**src/rtl/axi4_stream_pkt_limiter_pkg.sv**
```systemverilog
// Shared types for the packet-length limiter. Optional statistics are enabled
// with the AXI4_STREAM_PKT_LIMITER_STAT_EN macro.
package axi4_stream_pkt_limiter_pkg;

    typedef enum logic [1:0] {
        IDLE,
        PASS,
        DISCARD
    } limiterState_e;

    // Width needed for a beat counter that must reach maxWords without wrapping.
    function automatic int cntWidth(input int maxWords);
        return $clog2(maxWords + 1);
    endfunction

endpackage

```
**src/rtl/axi4_stream_if.sv**
```systemverilog
// AXI4-Stream bundle with master/slave views, shared by the stream library blocks.
interface axi4_stream_if #(
    parameter int DATA_WIDTH = 32,
    parameter int USER_WIDTH = 1,
    parameter int DEST_WIDTH = 1,
    parameter int ID_WIDTH   = 1
) ();
    logic                    tvalid;
    logic                    tready;
    logic [DATA_WIDTH-1:0]   tdata;
    logic [DATA_WIDTH/8-1:0] tstrb;
    logic [DATA_WIDTH/8-1:0] tkeep;
    logic                    tlast;
    logic [USER_WIDTH-1:0]   tuser;
    logic [DEST_WIDTH-1:0]   tdest;
    logic [ID_WIDTH-1:0]     tid;

    modport master (
        output tvalid, tdata, tstrb, tkeep, tlast, tuser, tdest, tid,
        input  tready
    );

    modport slave (
        input  tvalid, tdata, tstrb, tkeep, tlast, tuser, tdest, tid,
        output tready
    );
endinterface

```
**src/rtl/axi4_stream_pipe_reg.sv**
```systemverilog
// Single-entry registered stage: loads when told to, drains on a downstream
// handshake, and supports load and unload in the same cycle.
module axi4_stream_pipe_reg #(
    parameter int WIDTH = 8
) (
    input  logic             i_clk,
    input  logic             i_rstN,
    input  logic             i_load,
    input  logic [WIDTH-1:0] i_data,
    input  logic             i_outReady,
    output logic             o_valid,
    output logic [WIDTH-1:0] o_data,
    output logic             o_canLoad
);
    logic             r_valid;
    logic [WIDTH-1:0] r_data;

    always_ff @(posedge i_clk) begin
        if (!i_rstN) begin
            r_valid <= 1'b0;
            r_data  <= '0;
        end else if (i_load) begin
            r_valid <= 1'b1;
            r_data  <= i_data;
        end else if (i_outReady) begin
            r_valid <= 1'b0;
        end
    end

    assign o_valid   = r_valid;
    assign o_data    = r_data;
    assign o_canLoad = !r_valid || i_outReady;
endmodule

```
**src/rtl/axi4_stream_pkt_limiter.sv**
```systemverilog
// Truncates packets longer than MAX_PKT_WORDS (forcing tlast) and swallows the rest.
// Define AXI4_STREAM_PKT_LIMITER_STAT_EN to add packet/truncation counters.
module axi4_stream_pkt_limiter
    import axi4_stream_pkt_limiter_pkg::*;
#(
    parameter int MAX_PKT_WORDS = 64,
    parameter int DATA_WIDTH    = 32,
    parameter int USER_WIDTH    = 1,
    parameter int DEST_WIDTH    = 1,
    parameter int ID_WIDTH      = 1
) (
    input  logic                clk_i,
    input  logic                rst_n_i,
    axi4_stream_if.slave        pkt_i,
    axi4_stream_if.master       pkt_o,
    output logic                trunc_o,
    output logic                busy_o
`ifdef AXI4_STREAM_PKT_LIMITER_STAT_EN
    ,
    output logic [31:0]         pkt_cnt_o,
    output logic [31:0]         trunc_cnt_o
`endif
);
    localparam int KEEP_W = DATA_WIDTH / 8;
    localparam int CNT_W  = cntWidth(MAX_PKT_WORDS);
    localparam logic [CNT_W-1:0] MAX_CNT = CNT_W'(MAX_PKT_WORDS);

    // Word layout depends on this instance's widths, so it lives here.
    typedef struct packed {
        logic [DATA_WIDTH-1:0] tdata;
        logic [KEEP_W-1:0]     tstrb;
        logic [KEEP_W-1:0]     tkeep;
        logic                  tlast;
        logic [USER_WIDTH-1:0] tuser;
        logic [DEST_WIDTH-1:0] tdest;
        logic [ID_WIDTH-1:0]   tid;
    } word_t;

    limiterState_e    r_state;
    logic [CNT_W-1:0] r_wordCnt;
    logic             r_trunc;

    word_t            w_inWord;
    word_t            w_outWord;
    logic             w_outValid;
    logic             w_canLoad;
    logic             w_inAcc;
    logic             w_load;
    logic             w_forceLast;
    logic [CNT_W-1:0] w_cntNext;

    assign pkt_i.tready = !rst_n_i || w_canLoad || (r_state == DISCARD);
    assign w_inAcc      = pkt_i.tvalid && pkt_i.tready;
    assign w_load       = w_inAcc && (r_state != DISCARD);
    assign w_cntNext    = r_wordCnt + CNT_W'(1);

    // The limit is hit either on the very first word (limit of one) or when
    // this beat would be the MAX_PKT_WORDS-th forwarded word.
    assign w_forceLast = w_inAcc && !pkt_i.tlast &&
                         (((r_state == IDLE) && (MAX_PKT_WORDS == 1)) ||
                          ((r_state == PASS) && (w_cntNext == MAX_CNT)));

    always_comb begin
        w_inWord       = '0;
        w_inWord.tdata = pkt_i.tdata;
        w_inWord.tstrb = pkt_i.tstrb;
        w_inWord.tkeep = pkt_i.tkeep;
        w_inWord.tlast = pkt_i.tlast || w_forceLast;
        w_inWord.tuser = pkt_i.tuser;
        w_inWord.tdest = pkt_i.tdest;
        w_inWord.tid   = pkt_i.tid;
    end

    axi4_stream_pipe_reg #(
        .WIDTH ($bits(word_t))
    ) u_outReg (
        .i_clk      (clk_i),
        .i_rstN     (rst_n_i),
        .i_load     (w_load),
        .i_data     (w_inWord),
        .i_outReady (pkt_o.tready),
        .o_valid    (w_outValid),
        .o_data     (w_outWord),
        .o_canLoad  (w_canLoad)
    );

    always_ff @(posedge clk_i) begin
        if (!rst_n_i) begin
            r_state   <= IDLE;
            r_wordCnt <= '0;
            r_trunc   <= 1'b0;
        end else begin
            r_trunc <= 1'b0;
            if (w_inAcc) begin
                case (r_state)
                    IDLE: begin
                        r_wordCnt <= CNT_W'(1);
                        if (pkt_i.tlast) begin
                            r_state <= IDLE;
                        end else if (w_forceLast) begin
                            r_trunc <= 1'b1;
                            r_state <= DISCARD;
                        end else begin
                            r_state <= PASS;
                        end
                    end
                    PASS: begin
                        r_wordCnt <= w_cntNext;
                        if (pkt_i.tlast) begin
                            r_state <= IDLE;
                        end else if (w_forceLast) begin
                            r_trunc <= 1'b1;
                            r_state <= DISCARD;
                        end
                    end
                    DISCARD: begin
                        if (pkt_i.tlast) begin
                            r_state <= IDLE;
                        end
                    end
                    default: r_state <= IDLE;
                endcase
            end
        end
    end

    assign pkt_o.tvalid = w_outValid;
    assign pkt_o.tdata  = w_outWord.tdata;
    assign pkt_o.tstrb  = w_outWord.tstrb;
    assign pkt_o.tkeep  = w_outWord.tkeep;
    assign pkt_o.tlast  = w_outWord.tlast;
    assign pkt_o.tuser  = w_outWord.tuser;
    assign pkt_o.tdest  = w_outWord.tdest;
    assign pkt_o.tid    = w_outWord.tid;

    assign trunc_o = r_trunc;
    assign busy_o  = (r_state != IDLE) || w_outValid;

`ifdef AXI4_STREAM_PKT_LIMITER_STAT_EN
    logic [31:0] r_pktCnt;
    logic [31:0] r_truncCnt;

    // Both counters saturate instead of wrapping.
    always_ff @(posedge clk_i) begin
        if (!rst_n_i) begin
            r_pktCnt   <= '0;
            r_truncCnt <= '0;
        end else begin
            if (w_outValid && pkt_o.tready && w_outWord.tlast && (r_pktCnt != 32'hFFFF_FFFF)) begin
                r_pktCnt <= r_pktCnt + 32'd1;
            end
            if (r_trunc && (r_truncCnt != 32'hFFFF_FFFF)) begin
                r_truncCnt <= r_truncCnt + 32'd1;
            end
        end
    end

    assign pkt_cnt_o   = r_pktCnt;
    assign trunc_cnt_o = r_truncCnt;
`endif
endmodule

```
**src/flat_wrapper.sv**
```systemverilog
// flat-port wrapper written by rule: the top's interface ports become plain ports
module axi4_stream_pkt_limiter_flat import axi4_stream_pkt_limiter_pkg::*;
#(
    parameter int MAX_PKT_WORDS = 64,
    parameter int DATA_WIDTH    = 32,
    parameter int USER_WIDTH    = 1,
    parameter int DEST_WIDTH    = 1,
    parameter int ID_WIDTH      = 1
)
  (clk_i, rst_n_i, trunc_o, busy_o, pkt_i_tvalid, pkt_i_tdata, pkt_i_tstrb, pkt_i_tkeep, pkt_i_tlast, pkt_i_tuser, pkt_i_tdest, pkt_i_tid, pkt_i_tready, pkt_o_tvalid, pkt_o_tdata, pkt_o_tstrb, pkt_o_tkeep, pkt_o_tlast, pkt_o_tuser, pkt_o_tdest, pkt_o_tid, pkt_o_tready);
  axi4_stream_if #(.DATA_WIDTH(DATA_WIDTH), .USER_WIDTH(USER_WIDTH), .DEST_WIDTH(DEST_WIDTH), .ID_WIDTH(ID_WIDTH)) pkt_i_i ();
  axi4_stream_if #(.DATA_WIDTH(DATA_WIDTH), .USER_WIDTH(USER_WIDTH), .DEST_WIDTH(DEST_WIDTH), .ID_WIDTH(ID_WIDTH)) pkt_o_i ();
  input  logic clk_i;
  input  logic rst_n_i;
  output logic trunc_o;
  output logic busy_o;
  input wire logic [$bits(pkt_i_i.tvalid)-1:0] pkt_i_tvalid;
  input wire logic [$bits(pkt_i_i.tdata)-1:0] pkt_i_tdata;
  input wire logic [$bits(pkt_i_i.tstrb)-1:0] pkt_i_tstrb;
  input wire logic [$bits(pkt_i_i.tkeep)-1:0] pkt_i_tkeep;
  input wire logic [$bits(pkt_i_i.tlast)-1:0] pkt_i_tlast;
  input wire logic [$bits(pkt_i_i.tuser)-1:0] pkt_i_tuser;
  input wire logic [$bits(pkt_i_i.tdest)-1:0] pkt_i_tdest;
  input wire logic [$bits(pkt_i_i.tid)-1:0] pkt_i_tid;
  output wire logic [$bits(pkt_i_i.tready)-1:0] pkt_i_tready;
  output wire logic [$bits(pkt_o_i.tvalid)-1:0] pkt_o_tvalid;
  output wire logic [$bits(pkt_o_i.tdata)-1:0] pkt_o_tdata;
  output wire logic [$bits(pkt_o_i.tstrb)-1:0] pkt_o_tstrb;
  output wire logic [$bits(pkt_o_i.tkeep)-1:0] pkt_o_tkeep;
  output wire logic [$bits(pkt_o_i.tlast)-1:0] pkt_o_tlast;
  output wire logic [$bits(pkt_o_i.tuser)-1:0] pkt_o_tuser;
  output wire logic [$bits(pkt_o_i.tdest)-1:0] pkt_o_tdest;
  output wire logic [$bits(pkt_o_i.tid)-1:0] pkt_o_tid;
  input wire logic [$bits(pkt_o_i.tready)-1:0] pkt_o_tready;
  assign pkt_i_i.tvalid = pkt_i_tvalid;
  assign pkt_i_i.tdata = pkt_i_tdata;
  assign pkt_i_i.tstrb = pkt_i_tstrb;
  assign pkt_i_i.tkeep = pkt_i_tkeep;
  assign pkt_i_i.tlast = pkt_i_tlast;
  assign pkt_i_i.tuser = pkt_i_tuser;
  assign pkt_i_i.tdest = pkt_i_tdest;
  assign pkt_i_i.tid = pkt_i_tid;
  assign pkt_i_tready = pkt_i_i.tready;
  assign pkt_o_tvalid = pkt_o_i.tvalid;
  assign pkt_o_tdata = pkt_o_i.tdata;
  assign pkt_o_tstrb = pkt_o_i.tstrb;
  assign pkt_o_tkeep = pkt_o_i.tkeep;
  assign pkt_o_tlast = pkt_o_i.tlast;
  assign pkt_o_tuser = pkt_o_i.tuser;
  assign pkt_o_tdest = pkt_o_i.tdest;
  assign pkt_o_tid = pkt_o_i.tid;
  assign pkt_o_i.tready = pkt_o_tready;
  axi4_stream_pkt_limiter #(.MAX_PKT_WORDS(MAX_PKT_WORDS), .DATA_WIDTH(DATA_WIDTH), .USER_WIDTH(USER_WIDTH), .DEST_WIDTH(DEST_WIDTH), .ID_WIDTH(ID_WIDTH)) u_core (.clk_i(clk_i), .rst_n_i(rst_n_i), .pkt_i(pkt_i_i), .pkt_o(pkt_o_i), .trunc_o(trunc_o), .busy_o(busy_o));
endmodule
```
**config.mk**
```make
export PLATFORM = asap7
export DESIGN_NAME = axi4_stream_pkt_limiter_flat
export DESIGN_NICKNAME = d
export VERILOG_FILES = /design/src/rtl/axi4_stream_pkt_limiter_pkg.sv /design/src/rtl/axi4_stream_if.sv /design/src/rtl/axi4_stream_pipe_reg.sv /design/src/rtl/axi4_stream_pkt_limiter.sv /design/src/flat_wrapper.sv
export SDC_FILE = /design/constraint.sdc
export NUM_CORES = 1
export LEC_CHECK = 0
export BUFFER_PORTS_ARGS = -buffer_cell BUFx2_ASAP7_75t_R
export CORE_ASPECT_RATIO = 1.1
export CORE_MARGIN = 1
export CORE_UTILIZATION = 54
export CORNER = BC
export DETAILED_ROUTE_END_ITERATION = 8
export GPL_TIMING_DRIVEN = 0
export PLACE_DENSITY_LB_ADDON = 0.12
export SYNTH_ARGS = -nofsm -noshare
export SYNTH_HDL_FRONTEND = slang
export SYNTH_SLANG_ARGS = --single-unit
```
**constraint.sdc**
```tcl
# times in ps, capacitances in fF
create_clock -name clk_i -period 517 [get_ports clk_i]
set_clock_uncertainty 5 [all_clocks]
set_input_delay 0 -clock clk_i [delete_from_list [all_inputs] [get_ports clk_i]]
set_output_delay 0 -clock clk_i [all_outputs]
set_load 2 [all_outputs]
```
==> impl_metrics.json, run 1 <==
{
  "grt_pass1_vias": 3061,
  "setup_viol": 0,
  "layout.nets": 509,
  "n_fill_cell": 257,
  "synth_area_sq_um": 33.9,
  "die_area_sq_um": 98.5,
  "clock_sinks": 55,
  "p_leak_nw": 31.6,
  "synthAdderAreaFrac_pct": 0,
  "clk_pin_slew_ps": 37,
  "synth_simple_gate_area_share_pct": 17.8,
  "p_per_area_nw_per_um2": 7130,
  "io_buffer_count": 94,
  "rsz0062_at_grt": "no",
  "max_cap_viol_count": 0,
  "hpwlAfterDp_microns": 514,
  "synth.avg_cell_area_sq_um": 0.131,
  "ys_seq_area_share_pct": 47.3,
  "period_needed_ps": 191,
  "grt_pass1_wl_microns": 1300,
  "yosysUniqueCellTypes": 25,
  "path_cells": "NOR2x2 > AO221x1 > BUFx6f > INVx3 > BUFx2 > OA211x2",
  "synth_nets": 307,
  "drt_iter0_drc": 51,
  "ctsHoldBuffers": 100,
  "die_y_microns": 10.3,
  "drtPass1Iterations": 4,
  "hold_viol_final": 0,
  "cts_tree": "built",
  "fmax_mhz": 5240,
  "rows": 30,
  "critPathSlowestCell": "DFFHQNx1",
  "slew_headroom_pct": 88.1,
  "viasPerCell": 5.80,
  "synth_top_flop_cell": "DFFHQNx1",
  "grt_overflow_total": 0,
  "grt_max_degree": 17,
  "start_util_pct": 55.8,
  "insertedDiodeCount": 0,
  "ir_drop_v": 0.00221,
  "synthArstFlopShare_pct": 0,
  "mostFrequentLayoutCells": "210 x BUFx2, 55 x DFFHQNx1, 54 x INVx1",
  "grt_use_total_pct": 10.1,
  "ctsRootBufferMaster": "BUFx2",
  "syn2layout_area_growth_pct": 50.2,
  "synth_cells": 259,
  "crit_required_ps": 546,
  "synth-seq-cells": 55,
  "core_sq_um": 60.8,
  "drtAntennaViolNets": 0,
  "cp-start-kind": "flop",
  "synth-compound-area-share_pct": 22.8,
  "synth_xor_area_share_pct": 0,
  "outcome": "complete, no violations",
  "cts_buffers": 5,
  "cts_buffer_depth": 2,
  "htreeDepth": 2,
  "cp_max_fo": 10,
  "drv_slew": 0,
  "vias": 3028,
  "endpoint_kind": "flop",
  "final.period_utilization_pct": 36.9,
  "final.setup.tns_ps": 0,
  "post-cts-setup-buffers": 0,
  "crit_type": "reg2reg",
  "arrival_ps": 220,
  "ctsResizeCount": 0,
  "wire_per_inst_microns": 1.51,
  "ys_warn_count": 1,
  "drc": 0,
  "synth_comb_area_leader": "compound AO/OA/AOI/OAI gates",
  "routed_wl_microns": 786,
  "final_common_cell": "BUFx2",
  "slowest_delay_ps": 55,
  "drive_gt1_share_pct": 70.1,
  "num_io_pins": 96,
  "min_path_type": "in2reg",
  "final_core_utilization_pct": 83.7,
  "gp_congestion": 0.514,
  "worst_slew_pin_slew_ps": 38.2,
  "insertion_delay_ps": 42,
  "fp.dieW_microns": 9.55
}
[where the power goes]
group	internal, mW	switching [mW]	leakage, nW
registers	0.172	0.00393	8.85
logic	0.0515	0.0362	21.9
clock network	0.0484	0.0515	0.848
[critical path, delay by kind of cell, from the launching register on]
family,cells,cell delay (ps)
DFF,1,55
AOI/OAI and AO/OA,2,49
buffers and inverters,3,53
and+or+nand+nor,1,18
[path summary, 6_finish.rpt]
path,from,end,slack (ps),cells after the start
worst max-delay path,u_core.u_outReg.o_valid,u_core.u_outReg.o_data[5],326,6
worst min-delay path,rst_n_i,u_core.r_wordCnt[5],2,5
worst max register to register,u_core.u_outReg.o_valid,u_core.u_outReg.o_data[5],326,6
worst min register to register,u_core.r_wordCnt[5],u_core.r_wordCnt[5],33,1
[state kept, by name (all words and copies together), names as in the netlist]
| register | flops |
|---|---|
| u_core.r_state | 2 |
| u_core.r_wordCnt | 7 |
| u_core.trunc_o | 1 |
| u_core.u_outReg.o_data | 44 |
| u_core.u_outReg.o_valid | 1 |
[synthesized netlist by cell type (3+ instances only)]
master    count  area share (%)
OA211x2      45              15
OR3x1         4             1.0
NAND2x1       4             1.0
INVx1        54             7.0
AND3x1        4             1.0
OAI21x1       4             1.4
NOR2x1        3            0.77
DFFHQNx1     55              47
OA21x2        5             1.5
BUFx2        10             2.2
OR2x2        48              12
BUFx6f        5             2.2
[cells by family (layout without fill, tap and decap cells)]
family                 count (synthesis)  after routing
buffers and inverters                 72            275
AND/OR/NAND/NOR                       68             68
AO/OA/AOI/OAI                         64             64
flip-flops                            55             55
[layer usage]
metal / vias to the layer above / track usage, % / wire (microns) / part of all wire [%]
M7: - / 0 / 0 / 0
M6: 0 / 0 / 0 / 0
M5: 0 / 4.40 / 50 / 6.4
M4: 64 / 3.70 / 80 / 10
M3: 198 / 21.5 / 386 / 49
M2: 1528 / 19.3 / 269 / 34
M1: 1238 / - / - / -
[stage by stage]
step | cells | cell area (sq um) | worst slack, ps | hold WS (ps) | power, mW
finish | 522 | 50.9 | 326 | 1.87 | 0.363
global route | 522 | 50.9 | 319 | 1.52 | 0.372
CTS | 521 | 50.8 | 327 | 0.169 | 0.362
detailed placement | 413 | 42.5 | 330 | 17.1 | 0.251
global placement | 413 | 42.5 | 329 | 16.8 | 0.251
floorplan | 259 | 33.9 | 341 | -0.312 | 0.228
[final cells by class]
| type | count | area (sq um) | area share, % |
|---|---|---|---|
| flip-flops and latches | 55 | 16.0 | 31.5 |
| plain buffers | 17 | 1.63 | 3.21 |
| inverters | 55 | 2.43 | 4.78 |
| multi-input cells | 132 | 13.8 | 27.1 |
| repair buffers | 195 | 14.2 | 27.9 |
| clock buffers | 8 | 1.04 | 2.03 |
| well taps | 60 | 1.75 | 3.44 |
Note: power is estimated with default switching activity, not from simulation.
==> run 2, diff against run 1 <==
Settings changed: CORE_UTILIZATION 54 to 46.
Clock period 517 ps to 170 ps, I/O delays scaled along.
==> run 2 against run 1 <==
  * Sequential cell count unchanged
  * First-iteration DRC count decreased by 55%
  * Sequential power increased to 3.0 times the previous value
  * Combinational power increased to 3.2 times the previous value
  * Worst hold slack improved by 2.8 ps
  * Critical path type unchanged
==> impl_metrics.json, run 2 (synthesized netlist as in run 1, its figures left out) <==
{
  "grt_max_degree": 17,
  "cts_tree": "built",
  "layout_setup_ws_ps": 0.971,
  "endpoint_kind": "flop",
  "crit_type": "reg2reg",
  "worstHoldEndpoint": "u_core.r_wordCnt[5]",
  "worst_hold_path.num_cells": 6,
  "worst_slew_pin_slew_ps": 35.9,
  "drc": 0,
  "crit_required_ps": 208,
  "io_buffer_count": 94,
  "cp-start-kind": "flop",
  "cp_max_fo": 10,
  "period_needed_ps": 169,
  "outcome": "complete, no violations",
  "drv_slew": 0,
  "viasPerCell": 5.55,
  "insertion_delay_ps": 43,
  "vias": 2970,
  "die_y_microns": 11.0,
  "fmax_mhz": 5920,
  "grt_use_total_pct": 8.75,
  "largest_reg_flops": 44,
  "m3_length_microns": 374,
  "start_util_pct": 46.7,
  "reg2reg_from": "u_core.u_outReg.o_valid",
  "insertedDiodeCount": 0,
  "rows": 33,
  "num_io_pins": 96,
  "p_leak_nw": 32.8,
  "cts_buffer_depth": 2,
  "min_path_type": "in2reg",
  "p_per_area_nw_per_um2": 20500,
  "grt_overflow_total": 0,
  "drtPass1Iterations": 4,
  "drive_gt1_share_pct": 71.0,
  "cts_buffers": 5,
  "die_area_sq_um": 112,
  "max_cap_viol_count": 0,
  "grt_pass1_wl_microns": 1290,
  "clk_pin_slew_ps": 35,
  "ctsRootBufferMaster": "BUFx2",
  "core_sq_um": 72.7,
  "setup_viol": 0,
  "drt_iter0_drc": 23,
  "layout.nets": 516,
  "hold_viol_final": 0,
  "rsz0062_at_grt": "yes",
  "dpl_worst_slack_ps": -12.9,
  "final_core_utilization_pct": 71.5,
  "fp.dieW_microns": 10.2,
  "arrival_ps": 207,
  "clock_sinks": 55,
  "hpwlAfterDp_microns": 504,
  "wire_per_inst_microns": 1.44,
  "wl_m4_microns": 74,
  "final.period_utilization_pct": 99.4,
  "drtAntennaViolNets": 0,
  "r2r_cells": 6,
  "mostFrequentLayoutCells": "200 x BUFx2, 54 x INVx1, 54 x DFFHQNx1",
  "grt_pass1_vias": 3070,
  "hp-start": "pkt_i_tvalid",
  "routed_wl_microns": 770,
  "wl_m2_microns": 277,
  "ir_drop_v": 0.00546,
  "final_common_cell": "BUFx2",
  "htreeDepth": 2,
  "regToRegEndpoint": "u_core.u_outReg.o_data[12]",
  "gp_congestion": 0.515,
  "slew_headroom_pct": 88.8,
  "reg2reg_slack_ps": 1,
  "syn2layout_area_growth_pct": 53.2
}
==> run 2: changes by cell type in the layout (fill, tap and decap cells not counted) <==
cell,before,now
BUFx12,0,1
BUFx2,210,200
BUFx24,1,0
BUFx3,2,15
BUFx4f,2,1
BUFx6f,5,9
DFFHQNx1,55,54
DFFHQNx2,0,1
INVx5,0,1
NOR2x1,3,2
NOR2x2,1,2
==> run 2: worst max path at each step <==
stage,startpoint,to,slack (ps),cells past startpoint
after floorplan,u_core.u_outReg.o_valid,u_core.u_outReg.o_data[33],-2,6
after global placement,u_core.u_outReg.o_valid,u_core.u_outReg.o_data[34],-14,6
after detailed placement,u_core.u_outReg.o_valid,u_core.u_outReg.o_data[17],-13,6
after CTS,u_core.u_outReg.o_valid,u_core.u_outReg.o_data[17],-1,6
after global routing,u_core.u_outReg.o_valid,u_core.u_outReg.o_data[4],-2,6
final,u_core.u_outReg.o_valid,u_core.u_outReg.o_data[12],1,6
==> run 2: cell type report <==
class,instances,area [sq um]
buffer,17,1.94
multi-input combinational,132,13.9
clock inverter,1,0.0729
tap,66,1.92
clock buffer,7,0.714
timing repair buffer,202,14.9
sequential,55,16.1
inverter,55,2.46
fill,364,20.7
==> run 2: routing by layer <==
layer	GRT usage, %	up-vias	share of wire, %
M7	0	-	0
M6	0	0	0
M5	3.14	0	5.6
M4	3.17	59	9.6
M3	18.7	174	49
M2	17.5	1485	36
M1	-	1252	-
==> run 2: what timing repair did <==
item / 4_1_cts / 5_1_grt
setup buffers: 5 / 6
hold buffers: 97 / 0
setup endpoints to repair: 42 / 44
endpoints found under the hold margin: 51 / 0
gates resized for setup: 4 / 9
pin swaps: 1 / 3
==> run 2: where the power goes <==
group	switching, mW	internal (mW)	leakage, nW	total [mW]
clock	0.155	0.0984	0.582	0.253
sequential	0.0114	0.522	8.88	0.533
combinational	0.112	0.165	23.3	0.277
total	0.278	0.785	32.8	1.06
==> run 2: per-stage QoR <==
step	instance area (sq um)	hold WS, ps	cells	power [mW]	setup TNS (ps)
2_1_floorplan	34.0	-0.312	259	0.694	-83.7
3_3_place_gp	42.8	17.5	419	0.765	-530
3_5_place_dp	42.8	17.8	419	0.766	-471
4_1_cts	51.2	2.04	529	1.06	-15.6
5_1_grt	51.9	4.89	535	1.09	-26.0
6_report	51.9	4.67	535	1.06	0
==> run 2: critical path, cell delays in order, from the launching register on <==
cell and delay [ps]:
DFFHQNx1 50, NOR2x2 12, AO221x1 23, BUFx6f 18
BUFx6f 17, OR2x2 16, OA211x2 25
==> run 3, diff against run 2 <==
--- a/config.mk
+++ b/config.mk
@@ -6,8 +6,9 @@
 export NUM_CORES = 1
 export LEC_CHECK = 0
+export ABC_AREA = 1
 export BUFFER_PORTS_ARGS = -buffer_cell BUFx2_ASAP7_75t_R
 export CORE_ASPECT_RATIO = 1.1
 export CORE_MARGIN = 1
-export CORE_UTILIZATION = 46
+export CORE_UTILIZATION = 40
 export CORNER = BC
 export DETAILED_ROUTE_END_ITERATION = 8
--- a/constraint.sdc
+++ b/constraint.sdc
@@ -4,3 +4,3 @@
 set_input_delay 0 -clock clk_i [delete_from_list [all_inputs] [get_ports clk_i]]
 set_output_delay 0 -clock clk_i [all_outputs]
-set_load 2 [all_outputs]
+set_load 10 [all_outputs]
==> run 3 against run 2 <==
  * The flow now finishes with violations (setup timing)
  * Combinational power increased by 68%
  * Utilization grew 0.64 points
  * Cell count increased by 22%
  * Die area increased by 16%
  * Global-route usage down 0.83 points
  * Setup slack got worse by 13 ps
==> impl_metrics.json, run 3 <==
{
  "outcome": "complete, but fails checks",
  "failed_checks": "setup timing",
  "worst_slew_pin_slew_ps": 38.8,
  "synth-seq-cells": 55,
  "cp-start-kind": "flop",
  "final_common_cell": "BUFx2",
  "synth_top_cells_by_area": "DFFHQNx1 45%, OA21x2 27%, INVx1 6.9%",
  "endpoint_kind": "flop",
  "synthDominantCellAreaShare_pct": 45.3,
  "synthTopCellsByCount": "93 x OA21x2, 56 x INVx1, 55 x DFFHQNx1",
  "arrival_ps": 211,
  "critPathTopFamily": "buffers and inverters",
  "cts_tree": "built",
  "critPathSlowestCell": "DFFHQNx1",
  "viasPerCell": 5.39,
  "vias": 3525,
  "min_path_type": "in2reg",
  "synth.avg_cell_area_sq_um": 0.129,
  "fp.dieW_microns": 11.0,
  "yosysTopAreaCell": "DFFHQNx1",
  "ys_warn_count": 1,
  "synth_nets": 322,
  "seq_area_sq_um": 16.1,
  "wire_per_inst_microns": 1.49,
  "routed_wl_microns": 977,
  "fin_hold_ws_ps": 6.79,
  "yosysUniqueCellTypes": 22,
  "synth_top_flop_cell": "DFFHQNx1",
  "gp_congestion": 0.511,
  "layout.nets": 629,
  "path_cells": "NOR2x1 > INVx1 > OAI21x1 > NOR2x2 > BUFx12f > INVx8 > BUFx6f > OA21x2",
  "drive_gt1_share_pct": 73.9,
  "grt_pass1_wl_microns": 1360,
  "cts_buffer_depth": 2,
  "busiest_layer": "M3",
  "multi_input_area_sq_um": 15.5,
  "p_per_area_nw_per_um2": 19600,
  "ys_seq_area_share_pct": 45.3,
  "critPathBufInv": 4,
  "drc": 0,
  "syn2layout_area_growth_pct": 76.4,
  "ir_drop_v": 0.00577,
  "fmax_mhz": 5500,
  "max_cap_viol_count": 0,
  "clock_sinks": 55,
  "io_buffer_count": 95,
  "rows": 36,
  "period_needed_ps": 182,
  "layout_setup_ws_ps": -11.8,
  "final.setup.tns_ps": -404,
  "core_sq_um": 86.6,
  "start_util_pct": 40.9,
  "clk_pin_slew_ps": 37,
  "hpwlAfterDp_microns": 531,
  "power_mw": 1.22,
  "slowest_delay_ps": 47,
  "rsz0062_at_grt": "yes",
  "mostFrequentLayoutCells": "286 x BUFx2, 93 x OA21x2, 56 x INVx1",
  "insertedDiodeCount": 0,
  "synth_area_sq_um": 35.4,
  "grt_use_total_pct": 7.92,
  "slew_headroom_pct": 87.9,
  "synthArstFlopShare_pct": 0,
  "cts_buffers": 5,
  "grt_overflow_total": 0,
  "htreeDepth": 2,
  "p_leak_nw": 38.2,
  "insertion_delay_ps": 44,
  "drt_iter0_drc": 34,
  "crit_required_ps": 200,
  "cp_max_fo": 8,
  "synth_cells": 274,
  "grt_max_degree": 17,
  "crit_type": "reg2reg",
  "num_io_pins": 96,
  "setup_viol": 49,
  "die_y_microns": 11.9,
  "die_area_sq_um": 130,
  "n_fill_cell": 419,
  "final.period_utilization_pct": 107,
  "synth_most_common_cell": "OA21x2",
  "ctsRootBufferMaster": "BUFx2",
  "drtPass1Iterations": 4,
  "drv_slew": 0,
  "drtAntennaViolNets": 0,
  "largest_reg_flops": 44,
  "m4_usage_pct": 2.73,
  "grtUsagem3_pct": 16.6,
  "hold_viol_final": 0,
  "grt_pass1_vias": 3264,
  "grt_util_m2_pct": 16.2
}
-- run 3: cell type report --
class	count	area share, %
repair buffers	299	36.5
flip-flops and latches	55	25.7
multi-input cells	146	24.8
inverters	59	4.41
plain buffers	14	3.99
well taps	72	3.36
clock buffers	7	0.887
clock inverters	1	0.163
repair inverters	1	0.140
-- run 3: kinds of logic (layout without fill, tap and decap cells) --
| logic type | after synthesis | after routing | synth area share, % |
|---|---|---|---|
| flops | 55 | 55 | 45.3 |
| compound gates | 109 | 109 | 32.1 |
| buf+inv | 73 | 381 | 12.0 |
| simple gates | 37 | 37 | 10.5 |
-- run 3: per-layer routing --
layer	part of all wire (%)	vias up	wire, microns
M1	-	1486	-
M2	36	1810	356
M3	49	166	483
M4	7.3	63	71
M5	6.7	0	65
M6	0	0	0
M7	0	-	0
-- run 3: stage by stage --
step	worst slack [ps]	instances	utilization, %	area (sq um)
final	-11.8	654	72.1	62.4
after floorplan	-22.3	274	-	35.5
after global placement	-40.6	441	51.4	44.5
after CTS	-5.13	570	64.7	56.0
after global routing	-18.5	654	72.1	62.4
after detailed placement	-40.6	441	51.4	44.5
-- run 3: tightest hold or removal path, stage by stage --
cell and delay (ps):
BUFx2 10, BUFx2 13, INVx1 5, AOI21x1 12
NAND2x2 11, NOR2x1 8, AOI211x1 7
-- run 3: final timing paths --
kind / startpoint / cells past startpoint / to / slack, ps
min reg2reg: u_core.r_wordCnt[5] / 1 / u_core.r_wordCnt[5] / 38
max reg2reg: u_core.u_outReg.o_valid / 8 / u_core.u_outReg.o_data[1] / -12
max: u_core.u_outReg.o_valid / 8 / u_core.u_outReg.o_data[1] / -12
min: pkt_i_tvalid / 7 / u_core.r_wordCnt[5] / 7
-- run 3: report_power, final --
group | internal [mW] | switching [mW]
combinational | 0.228 | 0.239
sequential | 0.521 | 0.0108
clock | 0.0677 | 0.159
total | 0.816 | 0.409
-- run 3: what timing repair did --
action / in CTS / in global routing
hold endpoints to repair: 50 / 41
hold buffers: 101 / 81
pin swaps: 24 / 7
cloned: 4 / 0
setup buffers: 18 / 4
setup endpoints to repair: 57 / 54
resized for setup: 23 / 9
